## config.mk

```make
export PLATFORM = asap7
export DESIGN_NAME = seg7_readback_decoder
export DESIGN_NICKNAME = d
export VERILOG_FILES = /design/src/rtl/seg7_pkg.sv /design/src/rtl/seg7_lookup.sv /design/src/rtl/seg7_readback_decoder.sv
export SDC_FILE = /design/constraint.sdc
export NUM_CORES = 1
export LEC_CHECK = 0
export ABC_AREA = 0
export BUFFER_PORTS_ARGS = -buffer_cell BUFx4_ASAP7_75t_R
export CAP_MARGIN = 20
export CELL_PAD_IN_SITES_DETAIL_PLACEMENT = 1
export CELL_PAD_IN_SITES_GLOBAL_PLACEMENT = 1
export CORE_UTILIZATION = 42
export CORNER = WC
export CTS_CLUSTER_SIZE = 30
export DETAILED_ROUTE_END_ITERATION = 16
export PLACE_DENSITY_LB_ADDON = 0.2
export SLEW_MARGIN = 5
export SYNTH_ARGS = -nofsm -noshare
export SYNTH_HDL_FRONTEND = slang
export SYNTH_SLANG_ARGS = --single-unit
export TNS_END_PERCENT = 5
```

## constraint.sdc

```tcl
# times in ps, capacitances in fF
create_clock -name clk -period 420 [get_ports clk]
set_input_delay 84 -clock clk [delete_from_list [all_inputs] [get_ports clk]]
set_output_delay 84 -clock clk [all_outputs]
set_load 1 [all_outputs]
```

## src/rtl/seg7_pkg.sv

```systemverilog
`default_nettype none
// ============================================================================
// Module   : seg7_pkg
// Brief    : Lit-high 7-segment glyphs {g,f,e,d,c,b,a} and readback FSM states.
// Revision : 1.0
// ============================================================================
package seg7_pkg;

    localparam logic [6:0] SEG_0     = 7'h3F;
    localparam logic [6:0] SEG_1     = 7'h06;
    localparam logic [6:0] SEG_2     = 7'h5B;
    localparam logic [6:0] SEG_3     = 7'h4F;
    localparam logic [6:0] SEG_4     = 7'h66;
    localparam logic [6:0] SEG_5     = 7'h6D;
    localparam logic [6:0] SEG_6     = 7'h7D;
    localparam logic [6:0] SEG_7     = 7'h07;
    localparam logic [6:0] SEG_8     = 7'h7F;
    localparam logic [6:0] SEG_9     = 7'h6F;
    localparam logic [6:0] SEG_A     = 7'h77;
    localparam logic [6:0] SEG_B     = 7'h7C;
    localparam logic [6:0] SEG_C     = 7'h39;
    localparam logic [6:0] SEG_D     = 7'h5E;
    localparam logic [6:0] SEG_E     = 7'h79;
    localparam logic [6:0] SEG_F     = 7'h71;
    localparam logic [6:0] SEG_BLANK = 7'h00;

    typedef enum logic [1:0] {
        S_WAIT = 2'd0,
        S_EMIT = 2'd1,
        S_LOCK = 2'd2
    } state_t;

endpackage
`default_nettype wire

```

## src/rtl/seg7_lookup.sv

```systemverilog
`default_nettype none
// ============================================================================
// Module   : seg7_lookup
// Brief    : Combinational lit-high glyph to hex nibble decoder with blank flag.
// Revision : 1.0
// ============================================================================
module seg7_lookup
    import seg7_pkg::*;
(
    input  logic [6:0] i_lit,
    output logic       o_hit,
    output logic [3:0] o_nibble,
    output logic       o_blank
);

    always_comb begin
        o_hit    = 1'b1;
        o_nibble = 4'h0;
        o_blank  = 1'b0;
        case (i_lit)
            SEG_0:     o_nibble = 4'h0;
            SEG_1:     o_nibble = 4'h1;
            SEG_2:     o_nibble = 4'h2;
            SEG_3:     o_nibble = 4'h3;
            SEG_4:     o_nibble = 4'h4;
            SEG_5:     o_nibble = 4'h5;
            SEG_6:     o_nibble = 4'h6;
            SEG_7:     o_nibble = 4'h7;
            SEG_8:     o_nibble = 4'h8;
            SEG_9:     o_nibble = 4'h9;
            SEG_A:     o_nibble = 4'hA;
            SEG_B:     o_nibble = 4'hB;
            SEG_C:     o_nibble = 4'hC;
            SEG_D:     o_nibble = 4'hD;
            SEG_E:     o_nibble = 4'hE;
            SEG_F:     o_nibble = 4'hF;
            SEG_BLANK: begin
                o_hit   = 1'b0;
                o_blank = 1'b1;
            end
            default:   o_hit = 1'b0;
        endcase
    end

endmodule
`default_nettype wire

```

## src/rtl/seg7_readback_decoder.sv

```systemverilog
`default_nettype none
// ============================================================================
// Module   : seg7_readback_decoder
// Brief    : Debounces a 7-segment bus and returns the shown hex digit over valid/ready.
// Revision : 1.0
// ============================================================================
module seg7_readback_decoder
    import seg7_pkg::*;
#(
    parameter int STABLE_CYCLES = 4,
    parameter bit ACTIVE_LOW    = 1'b1
) (
    input  logic       clk,
    input  logic       rst,
    input  logic [6:0] seg_i,
    output logic       out_valid,
    input  logic       out_ready,
    output logic [3:0] out_nibble,
    output logic       out_err,
    output logic       blank,
    output logic       overrun
);

    localparam int            CW        = $clog2(STABLE_CYCLES + 1);
    localparam logic [CW-1:0] C_CNT_MAX = CW'(STABLE_CYCLES);
    localparam logic [CW-1:0] C_CNT_ACC = CW'(STABLE_CYCLES - 1);
    localparam logic [6:0]    C_SEG_RST = ACTIVE_LOW ? ~SEG_BLANK : SEG_BLANK;

    logic [6:0]    r_seg_q;
    logic [6:0]    r_seg_acc;
    logic [CW-1:0] r_count;
    state_t        r_state;
    logic          r_valid;
    logic [3:0]    r_nibble;
    logic          r_err;
    logic          r_blank;
    logic          r_overrun;

    logic [6:0]    w_lit;
    logic [CW-1:0] w_count_nxt;
    logic          w_stable;
    logic          w_new_stable;
    logic          w_hs;
    logic          w_lk_hit;
    logic [3:0]    w_lk_nibble;
    logic          w_lk_blank;
    logic          w_accept;
    state_t        w_state_nxt;
    logic          w_valid_nxt;
    logic [3:0]    w_nibble_nxt;
    logic          w_err_nxt;
    logic          w_blank_nxt;
    logic          w_overrun_nxt;
    logic [6:0]    w_acc_nxt;

    assign w_lit = ACTIVE_LOW ? ~r_seg_q : r_seg_q;

    seg7_lookup u_lookup (
        .i_lit    (w_lit),
        .o_hit    (w_lk_hit),
        .o_nibble (w_lk_nibble),
        .o_blank  (w_lk_blank)
    );

    // r_count is (samples of the current seg_q value) - 1, saturating, so the
    // pattern is stable once it has been seen STABLE_CYCLES times in a row.
    always_comb begin
        w_count_nxt = r_count;
        if (seg_i != r_seg_q) begin
            w_count_nxt = '0;
        end else if (r_count != C_CNT_MAX) begin
            w_count_nxt = r_count + CW'(1);
        end
    end

    assign w_stable     = (r_count >= C_CNT_ACC);
    assign w_new_stable = (r_count == C_CNT_ACC);
    assign w_hs         = r_valid && out_ready;

    // LOCK accepts directly when the bus has moved off the locked pattern, so a
    // change seen while locked costs no extra cycle of latency.
    assign w_accept = w_stable &&
                      ((r_state == S_WAIT) ||
                       ((r_state == S_LOCK) && (r_seg_q != r_seg_acc)));

    always_comb begin
        w_state_nxt   = r_state;
        w_valid_nxt   = r_valid;
        w_nibble_nxt  = r_nibble;
        w_err_nxt     = r_err;
        w_blank_nxt   = r_blank;
        w_overrun_nxt = 1'b0;
        w_acc_nxt     = r_seg_acc;
        if (w_accept) begin
            w_acc_nxt = r_seg_q;
            if (w_lk_blank) begin
                w_blank_nxt = 1'b1;
                w_state_nxt = S_LOCK;
            end else begin
                w_blank_nxt  = 1'b0;
                w_valid_nxt  = 1'b1;
                w_nibble_nxt = w_lk_hit ? w_lk_nibble : 4'h0;
                w_err_nxt    = !w_lk_hit;
                w_state_nxt  = S_EMIT;
            end
        end else begin
            case (r_state)
                S_EMIT: begin
                    if (w_hs) begin
                        w_valid_nxt = 1'b0;
                        w_state_nxt = (r_seg_q == r_seg_acc) ? S_LOCK : S_WAIT;
                    end else if (w_new_stable && (r_seg_q != r_seg_acc)) begin
                        w_overrun_nxt = 1'b1;
                    end
                end
                S_LOCK: begin
                    if (r_seg_q != r_seg_acc) begin
                        w_state_nxt = S_WAIT;
                    end
                end
                default: w_state_nxt = r_state;
            endcase
        end
    end

    always_ff @(posedge clk) begin
        if (rst) begin
            r_seg_q   <= C_SEG_RST;
            r_seg_acc <= C_SEG_RST;
            r_count   <= '0;
            r_state   <= S_WAIT;
            r_valid   <= 1'b0;
            r_nibble  <= 4'h0;
            r_err     <= 1'b0;
            r_blank   <= 1'b1;
            r_overrun <= 1'b0;
        end else begin
            r_seg_q   <= seg_i;
            r_seg_acc <= w_acc_nxt;
            r_count   <= w_count_nxt;
            r_state   <= w_state_nxt;
            r_valid   <= w_valid_nxt;
            r_nibble  <= w_nibble_nxt;
            r_err     <= w_err_nxt;
            r_blank   <= w_blank_nxt;
            r_overrun <= w_overrun_nxt;
        end
    end

    assign out_valid  = r_valid;
    assign out_nibble = r_nibble;
    assign out_err    = r_err;
    assign blank      = r_blank;
    assign overrun    = r_overrun;

endmodule
`default_nettype wire

```

* Word-level counts from Yosys, hierarchy flattened
Index checks and enable logic that the tools add are counted.
** Word-level totals
- Bits in registers :: 27
- Logic and storage cells :: 73
** Operators by class
- Magnitude comparators :: 1
- Eq/ne operators :: 26
- Multiplexer cells :: 16
- Reduce and logical (&&, ||, !) cells :: 17
- Bitwise operators :: 3
- Add/sub/neg operators :: 1
** Operators with widths (count)
- 7-bit == test, second input constant :: 12
- 4-bit one-hot mux with 15 select lines :: 1
- 16-bit OR reduction :: 1
- 7-bit by 3-bit == test with 1-bit output, second input constant :: 2
- 7-bit by 6-bit == test with 1-bit output, second input constant :: 2
- 7-bit inequality test :: 2
- 2-bit two-way mux :: 5
- 1-bit two-way mux :: 8
- 7-bit == test :: 1
- 7-bit logical NOT :: 1
- 7-bit inverter :: 1
- 3-bit inequality test, second input constant :: 2
- 3-bit AND reduction :: 2
- 1-bit logical AND :: 4
- 4-bit two-way mux :: 1
- 2-bit one-hot mux with 2 select lines :: 1
- 2-bit nonzero test :: 2
- 4-bit OR reduction :: 1
- 3-bit by 1-bit adder with 3-bit output, second input constant :: 1
- 3-bit by 2-bit == test with 1-bit output, second input constant :: 1
- 3-bit by 2-bit >= comparator with 1-bit output, second input constant :: 1
- 3-bit by 2-bit inequality test with 1-bit output, second input constant :: 1
- 3-bit nonzero test :: 1
- 2-bit by 1-bit == test with 1-bit output, second input constant :: 1
- other kinds (8) :: 9

* Longest topological paths before layout
Gate-level depths: netlist (run 1).
- Depth in word-level cells :: 6
- Depth in mapped cells :: 7

* Modules after synthesis
From an unflattened synthesis (run 1), not the netlist that was laid out.
** Unflattened totals
- Cells, all modules :: 206
- Area, all modules :: 26.696 µm²
** Modules (own cells, without submodules)
- seg7_readback_decoder :: cells an instance 154, area each 21.826 µm², instances 1, sequential area each 7.873 µm²
- seg7_lookup :: cells an instance 52, area each 4.870 µm², instances 1, sequential area each 0.000 µm²

* Least setup slack after synthesis (run 1)
OpenSTA, ideal clock, no wires.
- Path kind :: flip-flop to flip-flop
- From :: reg r_seg_q[1]
- To :: reg r_blank (netlist: blank)
- Stages on the path, launching flop included :: 6
- Path buffers :: 0
- Data required time :: 392.2 ps
- Period minus slack after synthesis :: 409.2 ps
- Data arrival time :: 381.5 ps
- Setup slack :: 10.8 ps
- Path through :: DFFHQNx1 -> XOR2x2 -> OR4x1 -> OAI21x1 -> AO21x1 -> OR2x2
** On the way
- Longest elaborated chain between the ends :: 4
- Elaborated cells on any way between the ends :: 8
- Classes of those cells :: 1 x eq/ne; 2 x mux; 1 x bitwise; 4 x reduce/logical
** Ends and longest elaborated chain
- start, declared :: RTL line seg7_readback_decoder.sv:29 : logic [6:0] r_seg_q;
- start signal, assigned :: RTL line seg7_readback_decoder.sv:138 : r_seg_q <= seg_i;
- 7-bit inverter or 7-bit inequality test (tied branches) :: RTL line seg7_readback_decoder.sv:56, seg7_readback_decoder.sv:84
- 7-bit logical NOT or 1-bit logical AND (tied branches) :: RTL line seg7_lookup.sv:20, seg7_readback_decoder.sv:84
- 1-bit two-way mux or 1-bit logical OR (tied branches) :: RTL line seg7_lookup.sv:20, seg7_readback_decoder.sv:83
- 1-bit two-way mux or 1-bit logical AND (tied branches) :: RTL line seg7_readback_decoder.sv:96, seg7_readback_decoder.sv:82
- end signal, assigned :: RTL line seg7_readback_decoder.sv:145 : r_blank <= w_blank_nxt;
- end, declared :: RTL line seg7_readback_decoder.sv:36 : logic r_blank;
Parallel ways exist; a longest one is shown, timed or not.
A chain may end at the register's enable or synchronous reset.

* Worst setup path after layout (run 1)
- From :: reg r_seg_q[6]
- To :: reg r_state[1]
** On the way
- Longest elaborated chain between the ends :: 6
- Elaborated cells on any way between the ends :: 17
- Classes of those cells :: 4 x eq/ne; 6 x mux; 1 x bitwise; 6 x reduce/logical
** Ends and longest elaborated chain
- 7-bit inequality test :: RTL line seg7_readback_decoder.sv:84, seg7_readback_decoder.sv:117
- 1-bit logical AND :: RTL line seg7_readback_decoder.sv:84 : ((r_state == S_LOCK) && (r_seg_q != r_seg_acc)));
- 1-bit logical OR :: RTL line seg7_readback_decoder.sv:83 : ((r_state == S_WAIT) ||
- 1-bit logical AND :: RTL line seg7_readback_decoder.sv:82 : assign w_accept = w_stable &&
- 3-bit by 2-bit inequality test with 1-bit output (no source line) (tied with other cells)
- 3-bit AND reduction (no source line)
- end signal, assigned :: RTL line seg7_readback_decoder.sv:141 : r_state <= w_state_nxt;
- end, declared :: RTL line seg7_readback_decoder.sv:32 : state_t r_state;
Parallel ways exist; a longest one is shown, timed or not. The select of a mux whose other input is x is not followed.

==> run metrics, run 1 <==
I/O Pins 18; setup violators final 0; number of distinct library cells after synthesis 33; first-pass GRT wire length 840 um; Post-Syn Nets 211; Routed WL 502 um; M3 wire len 258 um; final hold slack 40.40 ps; XOR/XNOR Fraction of Synth Area 0.07769; WP data arrival 491 ps; CTS tree done; starting DRC count in detailed routing 38; starting density of the core 0.4306; Simple-Gate Fraction of Synth Area 0.3096; Routed WL per cell 1.743 um; number of CTS-inserted buffers 3; H-tree Lvls 1; pin count of the biggest net entering global routing 20; ANT nets after route 0; Cells after DPL 279; Max Buffers Root-to-Sink 2; aggregate global-route resource usage 0.06706; cell count after synthesis 201; gpl congestion 0.5478; Avg Inst Size Synth 0.1242 um2; via count of the routed design 1,810; Setup Skew 8.105 ps; Worst-Margin Slew 119.3 ps; worst endpoint required time 503 ps; final-stage net count 243; Pleak 371.6 nW; Post-Layout Inst Area 29.44 um2; sequential element share of the synthesized area 0.3154; row count 28; slowest CP cell DFFHQNx1; post-synthesis compound-gate area fraction 0.2167; run status finished, final reports clean; Hold Crit Class in2reg; clock transition at the registers of the reported paths 75 ps; Syn Std Cell Area 24.96 um2; min cycle time layout 408.3 ps; die area 94.26 um2; post-DR vias/cell 6.285; fillcell total 420; DR pass1 iterations 3; largest family of logic cells by synthesized area simple AND/OR/NAND/NOR gates; Max Freq 2.449 GHz; Largest stage delay, worst path 96 ps; Die Width 9.709 um; Rel. slew slack 0.6273; CP endpoint kind flop; Final Slew Violations 0; Clock Tree Root BUFx2; Die Y 9.709 um; post-DP HPWL 384 um; Sink Count 27; grt total ovfl 0; period utilization 0.9721; crit-path cells BUFx3 -> XOR2x2 -> OR4x2 -> OA211x2 -> OA21x2 -> OA221x2; Area Overhead vs Synth 17.93%; synthesized flop and latch total 27; kind of critical path reg2reg; Worst Path Buf+Inv 1; ratio of cells with drive above 1 in the final layout 0.3836; Core Region 57.97 um2; CP top delay family compound AO/OA/AOI/OAI gates; M4 wire length 24 um; adder-cell share of the synthesized area 0; vias in the first global route 1,789; Post-CTS Hold Buffers 0; Fin. Hold Viols 0; Placed Area 28.53 um2; max-cap viol count 0; CP Launch Type flop; Syn. warnings 1; I/O Buffers 17; Clock Latency Late Sink 79 ps; Cell Count, Final, Fillers Out 288; highest net fanout along the worst path 6; M2 wire length 207 um; peak supply drop 1266 uV; Pwr per Cell Area 3857 nW/um2; Remaining DRCs 0; diodes inserted 0
path summary, 6_finish.rpt:
check,startpoint,to,slack [ps],cells after the start
max reg2reg,r_seg_q[6]$_SDFF_PP1_,r_state[1]$_SDFFE_PP0P_,12,6
max,r_seg_q[6]$_SDFF_PP1_,r_state[1]$_SDFFE_PP0P_,12,6
min reg2reg,out_nibble[2]$_SDFFE_PP0P_,out_nibble[2]$_SDFFE_PP0P_,91,1
min,seg_i[2],r_seg_q[2]$_SDFF_PP1_,40,2
final cells by class:
class	count	area, um2	area share
sequential	27	7.873	0.2675
multi-input combinational	141	15.09	0.5126
tap	56	1.633	0.05547
timing repair buffer	40	3.543	0.1204
clock buffer	4	0.4228	0.01436
inverter	20	0.8748	0.02972
state kept, by name, summed over array words and instances (netlist names):
name and cells:
blank 1, r_state 2, out_valid 1, out_err 1, overrun 1, r_seg_q 7, r_seg_acc 7, out_nibble 4
r_count 3
cells in the final DEF, fill, tap and decap left out, types with 2 or more instances in the layout:
master	n
AND2x2	5
AND3x1	6
AND4x1	4
AND5x1	3
AO21x1	15
AOI21x1	4
BUFx2	21
BUFx3	3
BUFx4	17
BUFx4f	2
DFFHQNx1	27
INVx1	20
NAND2x1	26
NOR2x1	9
OA211x2	4
OA21x2	7
OA31x2	2
OAI21x1	7
OR2x2	11
OR3x1	4
OR4x1	10
OR4x2	2
OR5x1	2
XOR2x2	10
cell families after synthesis:
family | Yosys count
and+or+nand+nor | 83
DFF | 27
xor gates and xnor gates | 12
buffers and inverters | 33
AOI/OAI and AO/OA | 46
where the power goes:
group | internal, W | total (W) | switching (W)
registers | 0.0000603 | 0.0000614 | 0.00000102
logic | 0.00000922 | 0.0000194 | 0.00000994
clock network | 0.0000137 | 0.0000327 | 0.0000190
per-stage QoR:
stage | setup TNS, ps | worst slack (ps) | util | power [W]
detailed placement | 0 | 3.461 | 0.4922 | 0.00008230
finish | 0 | 11.70 | 0.5078 | 0.0001135
floorplan | 0 | 10.77 | - | 0.00007827
CTS | 0 | 2.050 | 0.5008 | 0.0001131
global route | -1.319 | -1.319 | 0.5078 | 0.0001165
global placement | 0 | 10.15 | 0.4922 | 0.00008201
Yosys cell counts:
| library cell | number | area [um2] |
|---|---|---|
| OR5x1 | 2 | 0.2333 |
| AND4x1 | 4 | 0.4082 |
| OA222x2 | 1 | 0.1750 |
| AOI211x1 | 1 | 0.1750 |
| NAND3x1 | 1 | 0.1604 |
| AO33x2 | 1 | 0.1458 |
| OR4x2 | 1 | 0.1166 |
| NOR2x1 | 9 | 0.7873 |
| OA211x2 | 4 | 0.4666 |
| AO32x1 | 1 | 0.1166 |
| AND3x1 | 6 | 0.5249 |
| OR4x1 | 11 | 1.123 |
| AOI221x1 | 1 | 0.2041 |
| BUFx6f | 2 | 0.2916 |
| NAND2x1 | 26 | 2.274 |
| AO221x1 | 1 | 0.1458 |
| OA31x2 | 2 | 0.4374 |
| BUFx3 | 3 | 0.2624 |
| XNOR2x2 | 1 | 0.1604 |
| DFFHQNx1 | 27 | 7.873 |
| OA221x2 | 1 | 0.2333 |
| INVx1 | 20 | 0.8748 |
| XOR2x2 | 10 | 1.604 |
| AND5x1 | 3 | 0.3499 |
| AO21x1 | 15 | 1.312 |
| OR2x2 | 11 | 0.9623 |
| BUFx2 | 8 | 0.5832 |
| OR3x1 | 4 | 0.3499 |
| XOR2x1 | 1 | 0.1750 |
| OA21x2 | 7 | 0.7144 |
| AND2x2 | 5 | 0.4374 |
| OAI21x1 | 7 | 0.8165 |
| AOI21x1 | 4 | 0.4666 |
layer usage:
metal / up-vias / share of wire / track usage
M1: 754 / - / -
M2: 979 / 0.41 / 0.1531
M3: 65 / 0.51 / 0.1385
M4: 12 / 0.048 / 0.01350
M5: 0 / 0.022 / 0.01803
M6: 0 / 0 / 0
M7: - / 0 / 0
timing repair:
item / 4_1_cts / 5_1_grt
pin swaps: 0 / 0
gates resized for setup: 0 / 5
setup endpoints to repair: 1 / 11
setup buffers: 1 / 4
worst register-to-register path, stage delays in order (launching register included):
cell	delay, ps
DFFHQNx1	96
BUFx3	38
XOR2x2	44
OR4x2	85
OA211x2	63
OA21x2	40
OA221x2	47
Power figures use the tool's default switching activity.
==> run 2, diff against run 1 <==
--- a/config.mk
+++ b/config.mk
@@ -14,6 +14,7 @@
 export CORNER = WC
 export CTS_CLUSTER_SIZE = 30
 export DETAILED_ROUTE_END_ITERATION = 16
+export MAX_ROUTING_LAYER = M5
 export PLACE_DENSITY_LB_ADDON = 0.2
 export SLEW_MARGIN = 5
 export SYNTH_ARGS = -nofsm -noshare
==> run 2 against run 1 <==
Critical path depth did not move. Largest cell class unchanged. Critical path type unchanged. Clock skew rose by 0.87 ps. Count of clock-buffer cells in the layout did not move. Highest routed layer unchanged. Critical endpoint unchanged. Hold slack got worse by 1.4 ps. Sequential power barely moved.
==> run metrics, run 2 (same netlist as run 1, synthesis figures left out) <==
highest net fanout along the worst path 6 (unchanged); Pleak 371.6 nW (unchanged); Cell Count, Final, Fillers Out 288 (unchanged); crit-path cells BUFx3 -> XOR2x2 -> OR4x2 -> OA211x2 -> OA21x2 -> OA221x2; most frequent cells in the layout 27 x DFFHQNx1, 26 x NAND2x1, 21 x BUFx2; clock transition at the registers of the reported paths 77 ps (+2 ps); Hold Crit Class in2reg; Largest stage delay, worst path 96 ps (about the same); final hold slack 39.00 ps (-1.403 ps); Worst Path Buf+Inv 1 (unchanged); M3 wire len 260 um (+0.78%); slowest CP cell DFFHQNx1; post-DR vias/cell 6.319 (+0.55%); period utilization 0.9759 (+0.003732); Remaining DRCs 0 (unchanged); run status finished, final reports clean; final-stage net count 243 (unchanged); starting DRC count in detailed routing 61 (+61%); kind of critical path reg2reg; gpl congestion 0.5511 (+0.60%); CP endpoint kind flop; vias in the first global route 1,792 (+0.17%); Final Slew Violations 0 (unchanged); Area Overhead vs Synth 17.93% (unchanged); min cycle time layout 409.9 ps (+1.567 ps); DR pass1 iterations 2 (-1); H-tree Lvls 1 (unchanged); I/O Pins 18 (unchanged); Post-CTS Hold Buffers 0 (unchanged); ratio of cells with drive above 1 in the final layout 0.3836 (unchanged); Sink Count 27 (unchanged); diodes inserted 0 (unchanged); peak supply drop 1280 uV (+1.1%); Clock Latency Late Sink 80 ps (about the same); CP top delay family compound AO/OA/AOI/OAI gates; aggregate global-route resource usage 0.08702 (+0.01996); via count of the routed design 1,820 (+0.55%); Rel. slew slack 0.6265 (-0.0007270); Fin. Hold Viols 0 (unchanged); Die Width 9.709 um (unchanged); CP Launch Type flop; final worst setup slack 10.14 ps (-1.568 ps); Routed WL per cell 1.740 um (-0.20%); Max Freq 2.440 GHz (-0.38%); I/O Buffers 17 (unchanged); WP data arrival 493 ps (+2 ps); setup violators final 0 (unchanged); first-pass GRT wire length 840 um (unchanged); starting density of the core 0.4306 (unchanged); die area 94.26 um2 (unchanged); Pwr per Cell Area 3864 nW/um2 (+0.18%); M4 wire length 21 um (-13%); Core Region 57.97 um2 (unchanged); ANT nets after route 0 (unchanged); Clock Tree Root BUFx2; Cells after DPL 279 (unchanged); dpl ws 3.425 ps (-0.03595 ps); Setup Skew 8.974 ps (+0.8691 ps); worst reg2reg setup slack 10 ps (-2 ps); grt total ovfl 0 (unchanged); Max Buffers Root-to-Sink 2 (unchanged); pin count of the biggest net entering global routing 20 (unchanged); Worst-Margin Slew 119.5 ps (+0.2327 ps); worst endpoint required time 503 ps (about the same); most common cell after layout, fill and taps aside DFFHQNx1; max-cap viol count 0 (unchanged); row count 28 (unchanged); Die Y 9.709 um (unchanged); post-DP HPWL 384 um (unchanged); CTS tree done; M2 wire length 208 um (+0.48%); Routed WL 501 um (-0.20%); number of CTS-inserted buffers 3 (unchanged)
## run 2: final timing paths
check,from,endpoint,cells past startpoint
max reg2reg,r_seg_q[6]$_SDFF_PP1_,r_state[1]$_SDFFE_PP0P_,6
max,r_seg_q[6]$_SDFF_PP1_,r_state[1]$_SDFFE_PP0P_,6
min,seg_i[2],r_seg_q[2]$_SDFF_PP1_,2
min reg2reg,out_nibble[2]$_SDFFE_PP0P_,out_nibble[2]$_SDFFE_PP0P_,1
## run 2: report_power, final
part | total, W | internal [W] | leakage (nW) | switching [W]
sequential | 0.0000614 | 0.0000603 | 79.9 | 0.00000103
combinational | 0.0000194 | 0.00000922 | 285 | 0.00000993
clock | 0.0000329 | 0.0000137 | 7.07 | 0.0000192
## run 2: what timing repair did
| item | 4_1_cts | 5_1_grt |
|---|---|---|
| resized for setup | 0 | 5 |
| setup endpoints to repair | 1 | 11 |
| setup buffers | 1 | 4 |
## run 2: final cells by class
class,count,area [um2]
fillers,420,28.53
multi-input cells,141,15.09
flip-flops and latches,27,7.873
repair buffers,40,3.543
well taps,56,1.633
inverters,20,0.8748
clock buffers,4,0.4228
## run 2: stage by stage
step                TNS (ps)  cell area, um2  utilization  total power, W
floorplan                  0           24.96            -      0.00007827
global placement           0           28.53       0.4922      0.00008201
detailed placement         0           28.53       0.4922      0.00008230
CTS                        0           29.03       0.5008       0.0001131
global route          -1.289           29.44       0.5078       0.0001165
finish                     0           29.44       0.5078       0.0001137
## run 2: metal layers
metal / part of all wire / vias to the layer above / GRT usage
M3: 0.52 / 59 / 0.1388
M2: 0.42 / 995 / 0.1520
M1: - / 754 / -
M5: 0.022 / 0 / 0.01759
M4: 0.042 / 12 / 0.01434
M6: 0 / 0 / -
M7: 0 / - / -
==> run 3, diff against run 2 <==
--- a/config.mk
+++ b/config.mk
@@ -10,14 +10,15 @@
 export CAP_MARGIN = 20
 export CELL_PAD_IN_SITES_DETAIL_PLACEMENT = 1
 export CELL_PAD_IN_SITES_GLOBAL_PLACEMENT = 1
+export CORE_MARGIN = 0.75
 export CORE_UTILIZATION = 42
 export CORNER = WC
 export CTS_CLUSTER_SIZE = 30
 export DETAILED_ROUTE_END_ITERATION = 16
 export MAX_ROUTING_LAYER = M5
 export PLACE_DENSITY_LB_ADDON = 0.2
+export RECOVER_POWER = 50
 export SLEW_MARGIN = 5
 export SYNTH_ARGS = -nofsm -noshare
 export SYNTH_HDL_FRONTEND = slang
 export SYNTH_SLANG_ARGS = --single-unit
-export TNS_END_PERCENT = 5
==> run 3 against run 2 <==
Die area fell by 10%. Design area rose by 1.4%. Total power increased by 10%. Critical endpoint is now out_err$_SDFFE_PP0P_. Via count fell by 1.2%. Maximum frequency about the same. Hold slack better by 0.95 ps. Global-route usage increased by 0.72 points. Critical path type unchanged. Highest routed layer unchanged.
==> run metrics, run 3 (same netlist as run 1, synthesis figures left out) <==
run status finished, final reports clean; Worst-Margin Slew 117.6 ps (-1.947 ps); slowest CP cell DFFHQNx1; pin count of the biggest net entering global routing 20 (unchanged); CTS tree done; number of CTS-inserted buffers 3 (unchanged); P_sw 0.00003042 W (+0.93%); Final Slew Violations 0 (unchanged); Die Width 9.209 um (-5.1%); Sink Count 27 (unchanged); post-DR vias/cell 6.225 (-1.5%); Hold Crit Class in2reg; switch share 0.2431 (-0.02184); crit-path cells BUFx2 -> INVx1 -> OR5x1 -> AO21x1 -> AND4x1 -> AO33x2; CP endpoint kind flop; Worst Setup SP r_seg_q[5]$_SDFF_PP1_; first-pass GRT wire length 814 um (-3.1%); Max Buffers Root-to-Sink 2 (unchanged); worst endpoint required time 508 ps (+5 ps); ratio of cells with drive above 1 in the final layout 0.3863 (+0.002645); ANT nets after route 0 (unchanged); setup_tns 0 ps (unchanged); Pwr per Cell Area 4192 nW/um2 (+8.5%); post-DP HPWL 399.6 um (+4.1%); Remaining DRCs 0 (unchanged); highest net fanout along the worst path 11 (+5); Worst Path Buf+Inv 2 (+1); vias in the first global route 1,767 (-1.4%); max-cap viol count 0 (unchanged); Setup Skew 9.388 ps (+0.4139 ps); Max Freq 2.439 GHz (about the same); Die Y 9.209 um (-5.1%); I/O Pins 18 (unchanged); gpl congestion 0.6253 (+13%); Clock Tree Root BUFx2; grt total ovfl 0 (unchanged); peak supply drop 2230 uV (+74%); period utilization 0.9761 (about the same); CP top delay family simple AND/OR/NAND/NOR gates; aggregate global-route resource usage 0.09423 (+0.007211); Clock Latency Late Sink 80 ps (about the same); Core Util, Final 0.5148 (+0.007042); most frequent cells in the layout 27 x DFFHQNx1, 26 x NAND2x1, 23 x BUFx2; kind of critical path reg2reg; starting DRC count in detailed routing 57 (-6.6%); Clock power frac 0.351 (+0.062); RR Startpoint r_seg_q[5]$_SDFF_PP1_; worst reg2reg setup slack 10 ps (about the same); die area 84.81 um2 (-10%); Area Overhead vs Synth 19.57%; DR pass1 iterations 4 (+2); Pint 0.00009432 W (+13%); diodes inserted 0 (unchanged); Routed WL per cell 1.720 um (-1.1%); Largest stage delay, worst path 104 ps (+7 ps); final-stage net count 244 (+0.41%); starting density of the core 0.4306 (unchanged); most common cell after layout, fill and taps aside DFFHQNx1; setup violators final 0 (unchanged); I/O Buffers 17 (unchanged); Cells after DPL 279 (unchanged); RSZ-0062 raised after global routing true; CP Launch Type flop; Routed WL 497 um (-0.80%); clock transition at the registers of the reported paths 78 ps (about the same); WP data arrival 498 ps (+5 ps); Rel. slew slack 0.6326 (+0.006084); Logic pwr share 0.159 (-0.012); min cycle time layout 410.0 ps (+0.1151 ps); row count 28 (unchanged); crit path capture out_err$_SDFFE_PP0P_; Pleak 383.6 nW (+3.2%); H-tree Lvls 1 (unchanged); reg2reg path depth 6 (unchanged); via count of the routed design 1,799 (-1.2%); Fin. Hold Viols 0 (unchanged); Core Region 57.97 um2 (unchanged); r2r endpoint out_err$_SDFFE_PP0P_; Cell Count, Final, Fillers Out 289 (+0.35%); fillcell total 414 (-1.4%); sequential share of power 0.490 (-0.050); critical path depth 6 (unchanged)
-- run 3: final cells by class --
class	instances	area, um2	area share
timing repair buffer	41	3.718	0.1246
multi-input combinational	141	15.09	0.5056
clock buffer	4	0.6561	0.02198
sequential	27	7.873	0.2638
inverter	20	0.8748	0.02931
tap	56	1.633	0.05471
-- run 3: layer usage --
layer	wire length (um)	track usage
M7	0	-
M6	0	-
M5	8	0.01446
M4	21	0.009995
M3	267	0.1596
M2	200	0.1621
-- run 3: worst min-delay path by stage --
stage          slack [ps]                    endpoint  cells after the start                       start
3_3_place_gp           92  out_nibble[2]$_SDFFE_PP0P_                      1  out_nibble[2]$_SDFFE_PP0P_
6_report               40       r_seg_q[0]$_SDFF_PP1_                      2                    seg_i[0]
3_5_place_dp           96  out_nibble[2]$_SDFFE_PP0P_                      1  out_nibble[2]$_SDFFE_PP0P_
5_1_grt                36       r_seg_q[0]$_SDFF_PP1_                      2                    seg_i[0]
4_1_cts                40       r_seg_q[0]$_SDFF_PP1_                      2                    seg_i[0]
2_1_floorplan          86  out_nibble[2]$_SDFFE_PP0P_                      1  out_nibble[2]$_SDFFE_PP0P_
-- run 3: power groups by stage --
stage / sequential (W) / clock [W] / combinational [W]
4_1_cts: 0.0000615 / 0.0000443 / 0.0000190
2_1_floorplan: 0.0000638 / 0 / 0.0000145
3_5_place_dp: 0.0000640 / 0 / 0.0000186
6_report: 0.0000614 / 0.0000439 / 0.0000198
5_1_grt: 0.0000615 / 0.0000460 / 0.0000210
3_3_place_gp: 0.0000639 / 0 / 0.0000183
-- run 3: timing repair --
| action | CTS | global route |
|---|---|---|
| resized for setup | 0 | 6 |
| hold buffers | 0 | 0 |
| setup endpoints to repair | 1 | 6 |
| setup buffers | 2 | 4 |
| cloned | 0 | 0 |
-- run 3: metrics by stage --
stage          area (um2)  worst slack, ps  total power [W]  hold WS (ps)
2_1_floorplan       24.96            10.77       0.00007827         85.71
3_3_place_gp        28.61            11.76       0.00008224         92.25
3_5_place_dp        28.61            1.306       0.00008261         95.85
4_1_cts             29.41            1.138        0.0001249         39.60
5_1_grt             29.85           -1.421        0.0001285         36.33
6_report            29.85            10.02        0.0001251         39.95
